`src/rtl/ex_stage.sv`:
```
// rtl/ex_stage.sv - 19-bit execute stage: single-cycle ALU plus iterative MUL/DIV/MOD
// Optional iterative unit enabled by defining EX_MULDIV_EN.
module ex_stage (
    input  logic        clk,
    input  logic        reset,
    input  logic        in_valid,
    input  logic [4:0]  opcode_in,
    input  logic [18:0] reg_data1_in,
    input  logic [18:0] reg_data2_in,
    input  logic [2:0]  rd_in,
    output logic        stall,
    output logic        valid_out,
    output logic [18:0] result_out,
    output logic [2:0]  rd_out,
    output logic        reg_write_out,
    output logic        zero_flag,
    output logic        carry_flag,
    output logic        div_by_zero,
    output logic        illegal_op
);

    localparam logic [4:0] OP_NOP = 5'd0;
    localparam logic [4:0] OP_ADD = 5'd1;
    localparam logic [4:0] OP_SUB = 5'd2;
    localparam logic [4:0] OP_AND = 5'd3;
    localparam logic [4:0] OP_OR  = 5'd4;
    localparam logic [4:0] OP_XOR = 5'd5;
    localparam logic [4:0] OP_NOT = 5'd6;
    localparam logic [4:0] OP_SHL = 5'd7;
    localparam logic [4:0] OP_SHR = 5'd8;
    localparam logic [4:0] OP_INC = 5'd9;
    localparam logic [4:0] OP_DEC = 5'd10;
`ifdef EX_MULDIV_EN
    localparam logic [4:0] OP_MUL = 5'd11;
    localparam logic [4:0] OP_DIV = 5'd12;
    localparam logic [4:0] OP_MOD = 5'd13;
    localparam logic [0:0] ST_IDLE = 1'b0;
    localparam logic [0:0] ST_BUSY = 1'b1;
    localparam logic [4:0] LAST_ITER = 5'd18;
`endif

    logic        valid_q, valid_d;
    logic [18:0] result_q, result_d;
    logic [2:0]  rd_q, rd_d;
    logic        rw_q, rw_d;
    logic        zero_q, zero_d;
    logic        carry_q, carry_d;
    logic        dbz_q, dbz_d;
    logic        ill_q, ill_d;

    logic        accept;
    logic [19:0] sum;
    logic [19:0] diff;
    logic [4:0]  shamt;

`ifdef EX_MULDIV_EN
    logic [0:0]  state_q, state_d;
    logic [4:0]  cnt_q, cnt_d;
    logic [18:0] a_q, a_d;
    logic [18:0] b_q, b_d;
    logic [18:0] acc_q, acc_d;
    logic [4:0]  mop_q, mop_d;
    logic [2:0]  mrd_q, mrd_d;
    logic [18:0] mul_acc_next;
    logic [19:0] div_shift;
    logic        div_ge;
    logic [19:0] div_rem_next;
    logic [18:0] div_quo_next;
`endif

    always_comb begin
        valid_d  = 1'b0;
        result_d = result_q;
        rd_d     = rd_q;
        rw_d     = 1'b0;
        zero_d   = zero_q;
        carry_d  = carry_q;
        dbz_d    = 1'b0;
        ill_d    = 1'b0;
        sum      = {1'b0, reg_data1_in} + {1'b0, reg_data2_in};
        diff     = {1'b0, reg_data1_in} - {1'b0, reg_data2_in};
        shamt    = reg_data2_in[4:0];
`ifdef EX_MULDIV_EN
        state_d  = state_q;
        cnt_d    = cnt_q;
        a_d      = a_q;
        b_d      = b_q;
        acc_d    = acc_q;
        mop_d    = mop_q;
        mrd_d    = mrd_q;
        // One shift-add step for MUL, one restoring-divide step for DIV/MOD;
        // the divide keeps the dividend/quotient in a_q and the remainder in acc_q.
        mul_acc_next = acc_q + (b_q[0] ? a_q : 19'd0);
        div_shift    = {acc_q, a_q[18]};
        div_ge       = div_shift >= {1'b0, b_q};
        div_rem_next = div_ge ? (div_shift - {1'b0, b_q}) : div_shift;
        div_quo_next = {a_q[17:0], div_ge};
        accept       = in_valid && (state_q == ST_IDLE);
`else
        accept       = in_valid;
`endif

        if (accept) begin
            valid_d = 1'b1;
            rd_d    = rd_in;
            rw_d    = 1'b1;
            case (opcode_in)
                OP_NOP: rw_d = 1'b0;
                OP_ADD: begin
                    result_d = sum[18:0];
                    carry_d  = sum[19];
                end
                OP_SUB: begin
                    result_d = diff[18:0];
                    carry_d  = diff[19];
                end
                OP_AND: result_d = reg_data1_in & reg_data2_in;
                OP_OR:  result_d = reg_data1_in | reg_data2_in;
                OP_XOR: result_d = reg_data1_in ^ reg_data2_in;
                OP_NOT: result_d = ~reg_data1_in;
                OP_SHL: result_d = (shamt >= 5'd19) ? 19'd0 : (reg_data1_in << shamt);
                OP_SHR: result_d = (shamt >= 5'd19) ? 19'd0 : (reg_data1_in >> shamt);
                OP_INC: result_d = reg_data1_in + 19'd1;
                OP_DEC: result_d = reg_data1_in - 19'd1;
`ifdef EX_MULDIV_EN
                OP_MUL, OP_DIV, OP_MOD: begin
                    if (opcode_in != OP_MUL && reg_data2_in == 19'd0) begin
                        dbz_d    = 1'b1;
                        result_d = (opcode_in == OP_DIV) ? 19'h7FFFF : reg_data1_in;
                    end else begin
                        valid_d = 1'b0;
                        rw_d    = 1'b0;
                        rd_d    = rd_q;
                        state_d = ST_BUSY;
                        cnt_d   = 5'd0;
                        a_d     = reg_data1_in;
                        b_d     = reg_data2_in;
                        acc_d   = 19'd0;
                        mop_d   = opcode_in;
                        mrd_d   = rd_in;
                    end
                end
`endif
                default: begin
                    rw_d     = 1'b0;
                    ill_d    = 1'b1;
                    result_d = 19'd0;
                end
            endcase
        end
`ifdef EX_MULDIV_EN
        else if (state_q == ST_BUSY) begin
            cnt_d = cnt_q + 5'd1;
            if (mop_q == OP_MUL) begin
                acc_d = mul_acc_next;
                a_d   = a_q << 1;
                b_d   = b_q >> 1;
            end else begin
                acc_d = div_rem_next[18:0];
                a_d   = div_quo_next;
            end
            if (cnt_q == LAST_ITER) begin
                state_d = ST_IDLE;
                cnt_d   = 5'd0;
                valid_d = 1'b1;
                rw_d    = 1'b1;
                rd_d    = mrd_q;
                if (mop_q == OP_MUL)
                    result_d = mul_acc_next;
                else if (mop_q == OP_DIV)
                    result_d = div_quo_next;
                else
                    result_d = div_rem_next[18:0];
            end
        end
`endif

        if (valid_d && rw_d)
            zero_d = (result_d == 19'd0);
    end

    always_ff @(posedge clk or posedge reset) begin
        if (reset) begin
            valid_q  <= 1'b0;
            result_q <= 19'd0;
            rd_q     <= 3'd0;
            rw_q     <= 1'b0;
            zero_q   <= 1'b0;
            carry_q  <= 1'b0;
            dbz_q    <= 1'b0;
            ill_q    <= 1'b0;
        end else begin
            valid_q  <= valid_d;
            result_q <= result_d;
            rd_q     <= rd_d;
            rw_q     <= rw_d;
            zero_q   <= zero_d;
            carry_q  <= carry_d;
            dbz_q    <= dbz_d;
            ill_q    <= ill_d;
        end
    end

`ifdef EX_MULDIV_EN
    always_ff @(posedge clk or posedge reset) begin
        if (reset) begin
            state_q <= ST_IDLE;
            cnt_q   <= 5'd0;
            a_q     <= 19'd0;
            b_q     <= 19'd0;
            acc_q   <= 19'd0;
            mop_q   <= 5'd0;
            mrd_q   <= 3'd0;
        end else begin
            state_q <= state_d;
            cnt_q   <= cnt_d;
            a_q     <= a_d;
            b_q     <= b_d;
            acc_q   <= acc_d;
            mop_q   <= mop_d;
            mrd_q   <= mrd_d;
        end
    end

    assign stall = (state_q == ST_BUSY);
`else
    assign stall = 1'b0;
`endif

    assign valid_out     = valid_q;
    assign result_out    = result_q;
    assign rd_out        = rd_q;
    assign reg_write_out = rw_q;
    assign zero_flag     = zero_q;
    assign carry_flag    = carry_q;
    assign div_by_zero   = dbz_q;
    assign illegal_op    = ill_q;

endmodule
```
`config.mk`:
```
export PLATFORM = asap7
export DESIGN_NAME = ex_stage
export DESIGN_NICKNAME = d
export VERILOG_FILES = /design/src/rtl/ex_stage.sv
export SDC_FILE = /design/constraint.sdc
export NUM_CORES = 1
export LEC_CHECK = 0
export BUFFER_PORTS_ARGS = -buffer_cell BUFx2_ASAP7_75t_R
export CORE_MARGIN = 2.5
export CORE_UTILIZATION = 45
export CORNER = BC
export CTS_BUF_LIST = BUFx4_ASAP7_75t_R BUFx8_ASAP7_75t_R
export CTS_CLUSTER_DIAMETER = 30
export DETAILED_ROUTE_END_ITERATION = 8
export GPL_TIMING_DRIVEN = 0
export PLACE_DENSITY_LB_ADDON = 0.25
export SYNTH_ARGS = -nofsm -noshare
export SYNTH_HDL_FRONTEND = slang
export SYNTH_SLANG_ARGS = --single-unit
```
`constraint.sdc`:
```
# times in ps, capacitances in fF
create_clock -name clk -period 775 [get_ports clk]
set_input_delay 193.75 -clock clk [delete_from_list [all_inputs] [get_ports clk]]
set_output_delay 193.75 -clock clk [all_outputs]
set_load 0.5 [all_outputs]
```
==> results of run 1 <==
power groups by stage:
stage | Clock (mW) | Combinational (mW) | Sequential, mW
2_1_floorplan | 0 | 0.181 | 0.0564
3_3_place_gp | 0 | 0.219 | 0.0592
3_5_place_dp | 0 | 0.220 | 0.0594
4_1_cts | 0.0276 | 0.220 | 0.0582
5_1_grt | 0.0289 | 0.230 | 0.0587
6_report | 0.0271 | 0.224 | 0.0585
per-layer routing:
metal	wire (um)	vias to the layer above
M3	2000	1344
M7	0	-
M1	-	4024
M5	118	6
M4	777	123
M2	1390	6154
M6	3	0
worst max-delay path, stage by stage:
cell and delay, ps:
BUFx2 14, BUFx4f 19, NOR3x1 21, AND3x2 29, INVx2 17, BUFx2 34
FAx1 51, NOR2x1 15, OR4x1 29, AOI22x1 19, XNOR2x2 31, AO22x1 22
OAI22x1 14, OA21x2 18, AND5x1 31, AND5x1 28, AO32x1 19
final cells by class:
type                    instances  area, sq um
well taps                     116         3.38
tie cells                      29         1.27
repair buffers                 52         3.79
fillers                      1455          125
flip-flops and latches         27         10.2
inverters                     107         4.75
plain buffers                 106         8.22
multi-input cells             819         91.3
clock buffers                   4        0.408
registers in the layout, summed over array words and instances, names as in the netlist:
register	count
result_out	19
rd_out	3
carry_flag	1
illegal_op	1
reg_write_out	1
valid_out	1
zero_flag	1
cell usage in the layout (no fill, tap or decap), types with 23 or more instances in the layout:
| cell | netlist | layout |
|---|---|---|
| AO21x1 | 85 | 85 |
| OR3x1 | 59 | 59 |
| OR4x1 | 23 | 23 |
| NAND2x1 | 70 | 70 |
| OR2x2 | 26 | 26 |
| AND4x1 | 28 | 28 |
| AND3x1 | 30 | 30 |
| OA211x2 | 97 | 97 |
| OA21x2 | 77 | 77 |
| BUFx2 | 92 | 144 |
| DFFASRHQNx1 | 27 | 27 |
| AND2x2 | 44 | 44 |
| NOR2x1 | 28 | 28 |
| INVx1 | 103 | 103 |
| TIEHIx1 | 1 | 27 |
| XNOR2x2 | 40 | 40 |
cells by family after synthesis:
| family | Yosys count | synth area share |
|---|---|---|
| buffers and inverters | 213 | 0.113 |
| other | 2 | 0.000763 |
| AO/OA/AOI/OAI | 398 | 0.409 |
| AND/OR/NAND/NOR | 340 | 0.278 |
| flip-flops | 27 | 0.0893 |
| XOR/XNOR | 56 | 0.0783 |
| adder cells (fa/ha/maj) | 25 | 0.0318 |
metrics by stage:
stage           util  cell area (sq um)  hold slack [ps]  worst slack, ps  instances
6_report       0.496                123             46.9              189       1260
5_1_grt        0.496                123             49.0              185       1260
4_1_cts        0.496                123             46.8              201       1260
3_5_place_dp   0.495                123             46.7              158       1256
3_3_place_gp   0.495                123             46.3              160       1256
2_1_floorplan      -                116             45.4              206       1088
worst paths after layout:
check,cells past startpoint,end,slack [ps]
hold / removal,2,zero_flag,47
setup reg to reg,9,zero_flag,513
max in group asynchronous,2,result_out[12],558
setup / recovery,17,zero_flag,189
min in group asynchronous,2,rd_out[1],188
hold reg to reg,2,zero_flag,47
==> flow_metrics.env, run 1 <==
export IMPL_power_share_clock=0.087
export IMPL_seq_area_frac_synth=0.0893
export IMPL_rows=58
export IMPL_cp_startpoint="opcode_in[0]"
export IMPL_fmax_mhz=1710
export IMPL_async_flop_share=1.00
export IMPL_p_total_mw=0.309
export IMPL_status="complete, no violations"
export IMPL_drc=0
export IMPL_worstMarginPinSlew_ps=162
export IMPL_internal_power_mw=0.168
export IMPL_combPwrFrac=0.724
export IMPL_drtAntennaViolNets=0
export IMPL_slew_viol_final=0
export IMPL_synthTopCellsByArea="OA211x2 9.9%, DFFASRHQNx1 8.9%, OA21x2 6.9%, AO21x1 6.5%, BUFx2 5.9%"
export IMPL_setup_tns_ps=0
export IMPL_ys_top_cells_by_count="103 x INVx1, 97 x OA211x2, 92 x BUFx2"
export IMPL_cts_tree="built"
export IMPL_htree_num_levels=1
export IMPL_period_minus_slack_ps=586
export IMPL_core_area_sq_um=249
export IMPL_finalWeightedCongestion=0.689
export IMPL_relSlewSlack=0.495
export IMPL_hpwl_um=3450
export IMPL_cp_arrival_ps=613
export IMPL_cts_buffers=3
export IMPL_syn_area_per_cell_sq_um=0.108
export IMPL_hp_class="flop to flop"
export IMPL_grt_use_total=0.111
export IMPL_ir_worst_vdd_v=0.00153
export IMPL_swShare=0.456
export IMPL_hold_buffers=0
export IMPL_vias=11700
export IMPL_grt_ovfl_total=0
export IMPL_grt_pass1_wl_um=6030
export IMPL_yosysUniqueCellTypes=50
export IMPL_m2_usage=0.247
export IMPL_clock_sinks=27
export IMPL_yosysMostFrequentCell="INVx1"
export IMPL_busiest_layer="M2"
export IMPL_crit_required_ps=802
export IMPL_switchingPower_mw=0.141
export IMPL_firstDrtPassIters=4
export IMPL_seqPwrFrac=0.189
export IMPL_p_per_area_nw_per_um2=2510
export IMPL_criticalPathCategory="input port to flop"
export IMPL_ctsResizeCount=0
export IMPL_die_h_um=21.0
export IMPL_setup_viol=0
export IMPL_routed_wl_um=4290
export IMPL_syn_area_sq_um=115
export IMPL_netlist_instances=1061
export IMPL_root_buffer="BUFx4"
export IMPL_grt_setup_unrepaired="false"
export IMPL_boundaryPins=78
export IMPL_drv_cap=0
export IMPL_period_share=0.756
export IMPL_synth_top_area_frac=0.0987
export IMPL_cts_path_max_buffers=2
export IMPL_die_area_sq_um=439
export IMPL_holdCritStartpoint="zero_flag"
export IMPL_vias_per_cell=9.25
export IMPL_r2r_start="result_out[2]"
export IMPL_finClkSkew_ps=2.70
export IMPL_ys_warn_count=1
export IMPL_yosys_area_top_type="OA211x2"
export IMPL_p_leak_nw=78.1
export IMPL_layout_nets=1199
export IMPL_diodes=0
export IMPL_m3_usage=0.225
export IMPL_start_util=0.461
export IMPL_clock_latency_ps=41
export IMPL_hold_violations=0
export IMPL_start_kind="input port"
export IMPL_crit_path_end_kind="flop"
export IMPL_synthToLayoutAreaGrowth_pct=7.64
export IMPL_io_buffers=52
export IMPL_path_clk_slew_ps=19
export IMPL_grt_max_degree=28
export IMPL_wire_per_inst_um=3.40
export IMPL_synthFlopType="DFFASRHQNx1"
export IMPL_postCtsSetupBuffers=0
export IMPL_m4_usage=0.0483
export IMPL_drtIter0Drc=322
export IMPL_drive_above_1_share=0.455
export IMPL_ys_ff_latch=27
export IMPL_fp_dieW_um=21.0
export IMPL_cp_max_fo=10
export IMPL_grt_pass1_vias=9660
No activity file was read; power rests on OpenSTA's default activity.
==> run 2: changes to the inputs <==
==> constraint.sdc (replaced) <==
# times in ps, capacitances in fF
create_clock -name clk -period 510 [get_ports clk]
set_input_delay 127.5 -clock clk [delete_from_list [all_inputs] [get_ports clk]]
set_output_delay 127.5 -clock clk [all_outputs]
set_load 0.5 [all_outputs]
==> run 2 against run 1 <==
Compared with the run above:
- clock power up 51%
- final area up 0.21%
- clock skew down 0.33 ps
- largest power group unchanged
==> flow_metrics.env, run 2 (synthesis gave the netlist of run 1 again) <==
export IMPL_layout_nets=1202
export IMPL_ir_worst_vdd_v=0.00232
export IMPL_p_leak_nw=78.3
export IMPL_dp_cells=1256
export IMPL_routed_wl_um=4290
export IMPL_combPwrFrac=0.724
export IMPL_relSlewSlack=0.500
export IMPL_seqPwrFrac=0.189
export IMPL_io_buffers=52
export IMPL_fp_dieW_um=21.0
export IMPL_criticalPathCategory="input port to flop"
export IMPL_period_share=0.993
export IMPL_fmax_mhz=1970
export IMPL_worstMarginPinSlew_ps=160
export IMPL_cp_startpoint="opcode_in[0]"
export IMPL_synthToLayoutAreaGrowth_pct=7.87
export IMPL_status="complete, no violations"
export IMPL_die_h_um=21.0
export IMPL_crit_required_ps=547
export IMPL_die_area_sq_um=439
export IMPL_largest_register_ffs=19
export IMPL_r2r_start="result_out[2]"
export IMPL_clock_latency_ps=41
export IMPL_cts_buffers=3
export IMPL_firstDrtPassIters=4
export IMPL_layout_cells_non_filler=1263
export IMPL_ctsResizeCount=0
export IMPL_slew_viol_final=0
export IMPL_clock_sinks=27
export IMPL_start_kind="input port"
export IMPL_reg2reg_depth=9
export IMPL_finClkSkew_ps=2.38
export IMPL_pre_cts_ws_ps=-41.0
export IMPL_cts_tree="built"
export IMPL_regToRegEndpoint="zero_flag"
export IMPL_rows=58
export IMPL_drive_above_1_share=0.457
export IMPL_p_total_mw=0.471
export IMPL_hp_class="flop to flop"
export IMPL_cp_arrival_ps=543
export IMPL_hold_violations=0
export IMPL_cp_endpoint="zero_flag"
export IMPL_wire_per_inst_um=3.39
export IMPL_cts_path_max_buffers=2
export IMPL_htree_num_levels=1
export IMPL_mostFrequentLayoutCells="144 x BUFx2, 103 x INVx1, 97 x OA211x2"
export IMPL_cp_max_fo=10
export IMPL_grt_pass1_vias=9660
export IMPL_finalWeightedCongestion=0.689
export IMPL_start_util=0.461
export IMPL_setup_slack_ps=3.60
export IMPL_grt_pass1_wl_um=6030
export IMPL_path_clk_slew_ps=19
export IMPL_period_minus_slack_ps=506
export IMPL_power_share_clock=0.087
export IMPL_boundaryPins=78
export IMPL_drv_cap=0
export IMPL_crit_path_end_kind="flop"
export IMPL_root_buffer="BUFx4"
export IMPL_holdPathStages=2
export IMPL_grt_setup_unrepaired="false"
export IMPL_setup_tns_ps=0
export IMPL_diodes=0
export IMPL_drc=0
export IMPL_p_per_area_nw_per_um2=3810
export IMPL_core_area_sq_um=249
export IMPL_vias_per_cell=9.15
export IMPL_internal_power_mw=0.256
export IMPL_grt_max_degree=28
export IMPL_switchingPower_mw=0.214
export IMPL_swShare=0.455
export IMPL_hpwl_um=3450
export IMPL_drtAntennaViolNets=0
export IMPL_grt_use_total=0.111
export IMPL_grt_ovfl_total=0
export IMPL_vias=11600
export IMPL_setup_viol=0
export IMPL_drtIter0Drc=344
export IMPL_r2r_slack_ps=247
export IMPL_mostFrequentLayoutCell="BUFx2"
## run 2: cell types whose count changed in the layout (fill, tap and decap cells not counted)
cell,before,now
BUFx3,8,11
## run 2: power by group through the flow
stage / clock (mW) / combinational, mW / sequential, mW
final: 0.0410 / 0.341 / 0.0887
after global routing: 0.0440 / 0.350 / 0.0892
after CTS: 0.0420 / 0.335 / 0.0885
after detailed placement: 0 / 0.334 / 0.0903
after global placement: 0 / 0.333 / 0.0900
after floorplan: 0 / 0.275 / 0.0857
## run 2: worst min path at each step
stage,startpoint,to,slack [ps]
global placement,zero_flag,zero_flag,46
floorplan,zero_flag,zero_flag,45
detailed placement,zero_flag,zero_flag,47
finish,zero_flag,zero_flag,47
global route,rd_out[0],rd_out[0],49
CTS,zero_flag,zero_flag,47
## run 2: area by class of cell
class / count / area (sq um)
clock buffers: 4 / 0.408
multi-input cells: 819 / 91.3
fillers: 1457 / 125
plain buffers: 106 / 8.22
inverters: 107 / 4.75
repair buffers: 55 / 4.05
well taps: 116 / 3.38
flip-flops and latches: 27 / 10.2
tie cells: 29 / 1.27
## run 2: critical path, stage by stage
cell     delay, ps
BUFx2           14
BUFx4f          19
NOR3x1          21
AND3x2          25
INVx2           18
BUFx2           35
FAx1            18
BUFx3           22
OR4x1           35
OR4x1           28
AO21x1          21
AND2x2          21
AND4x1          16
OR3x1           21
AO21x1          15
AND4x1          14
OA221x2         21
OA211x2         23
AO32x1          23
## run 2: metrics by stage
| stage | hold slack (ps) | util | cell area [sq um] |
|---|---|---|---|
| after floorplan | 45.4 | - | 116 |
| after global placement | 46.3 | 0.495 | 123 |
| after detailed placement | 46.7 | 0.495 | 123 |
| after CTS | 46.8 | 0.496 | 123 |
| after global routing | 49.0 | 0.497 | 124 |
| final | 46.9 | 0.497 | 124 |
## run 2: per-layer routing
layer,global-route usage,up-vias,routed length [um]
M1,-,4030,-
M2,0.247,6114,1360
M3,0.225,1285,2000
M4,0.0483,121,796
M5,0.0175,8,116
M6,0,0,6
M7,0,-,0
## run 2: repair_timing
action                                  CTS  global route
setup buffers                             0             3
hold buffers                              0             0
endpoints found under the setup margin    0             1
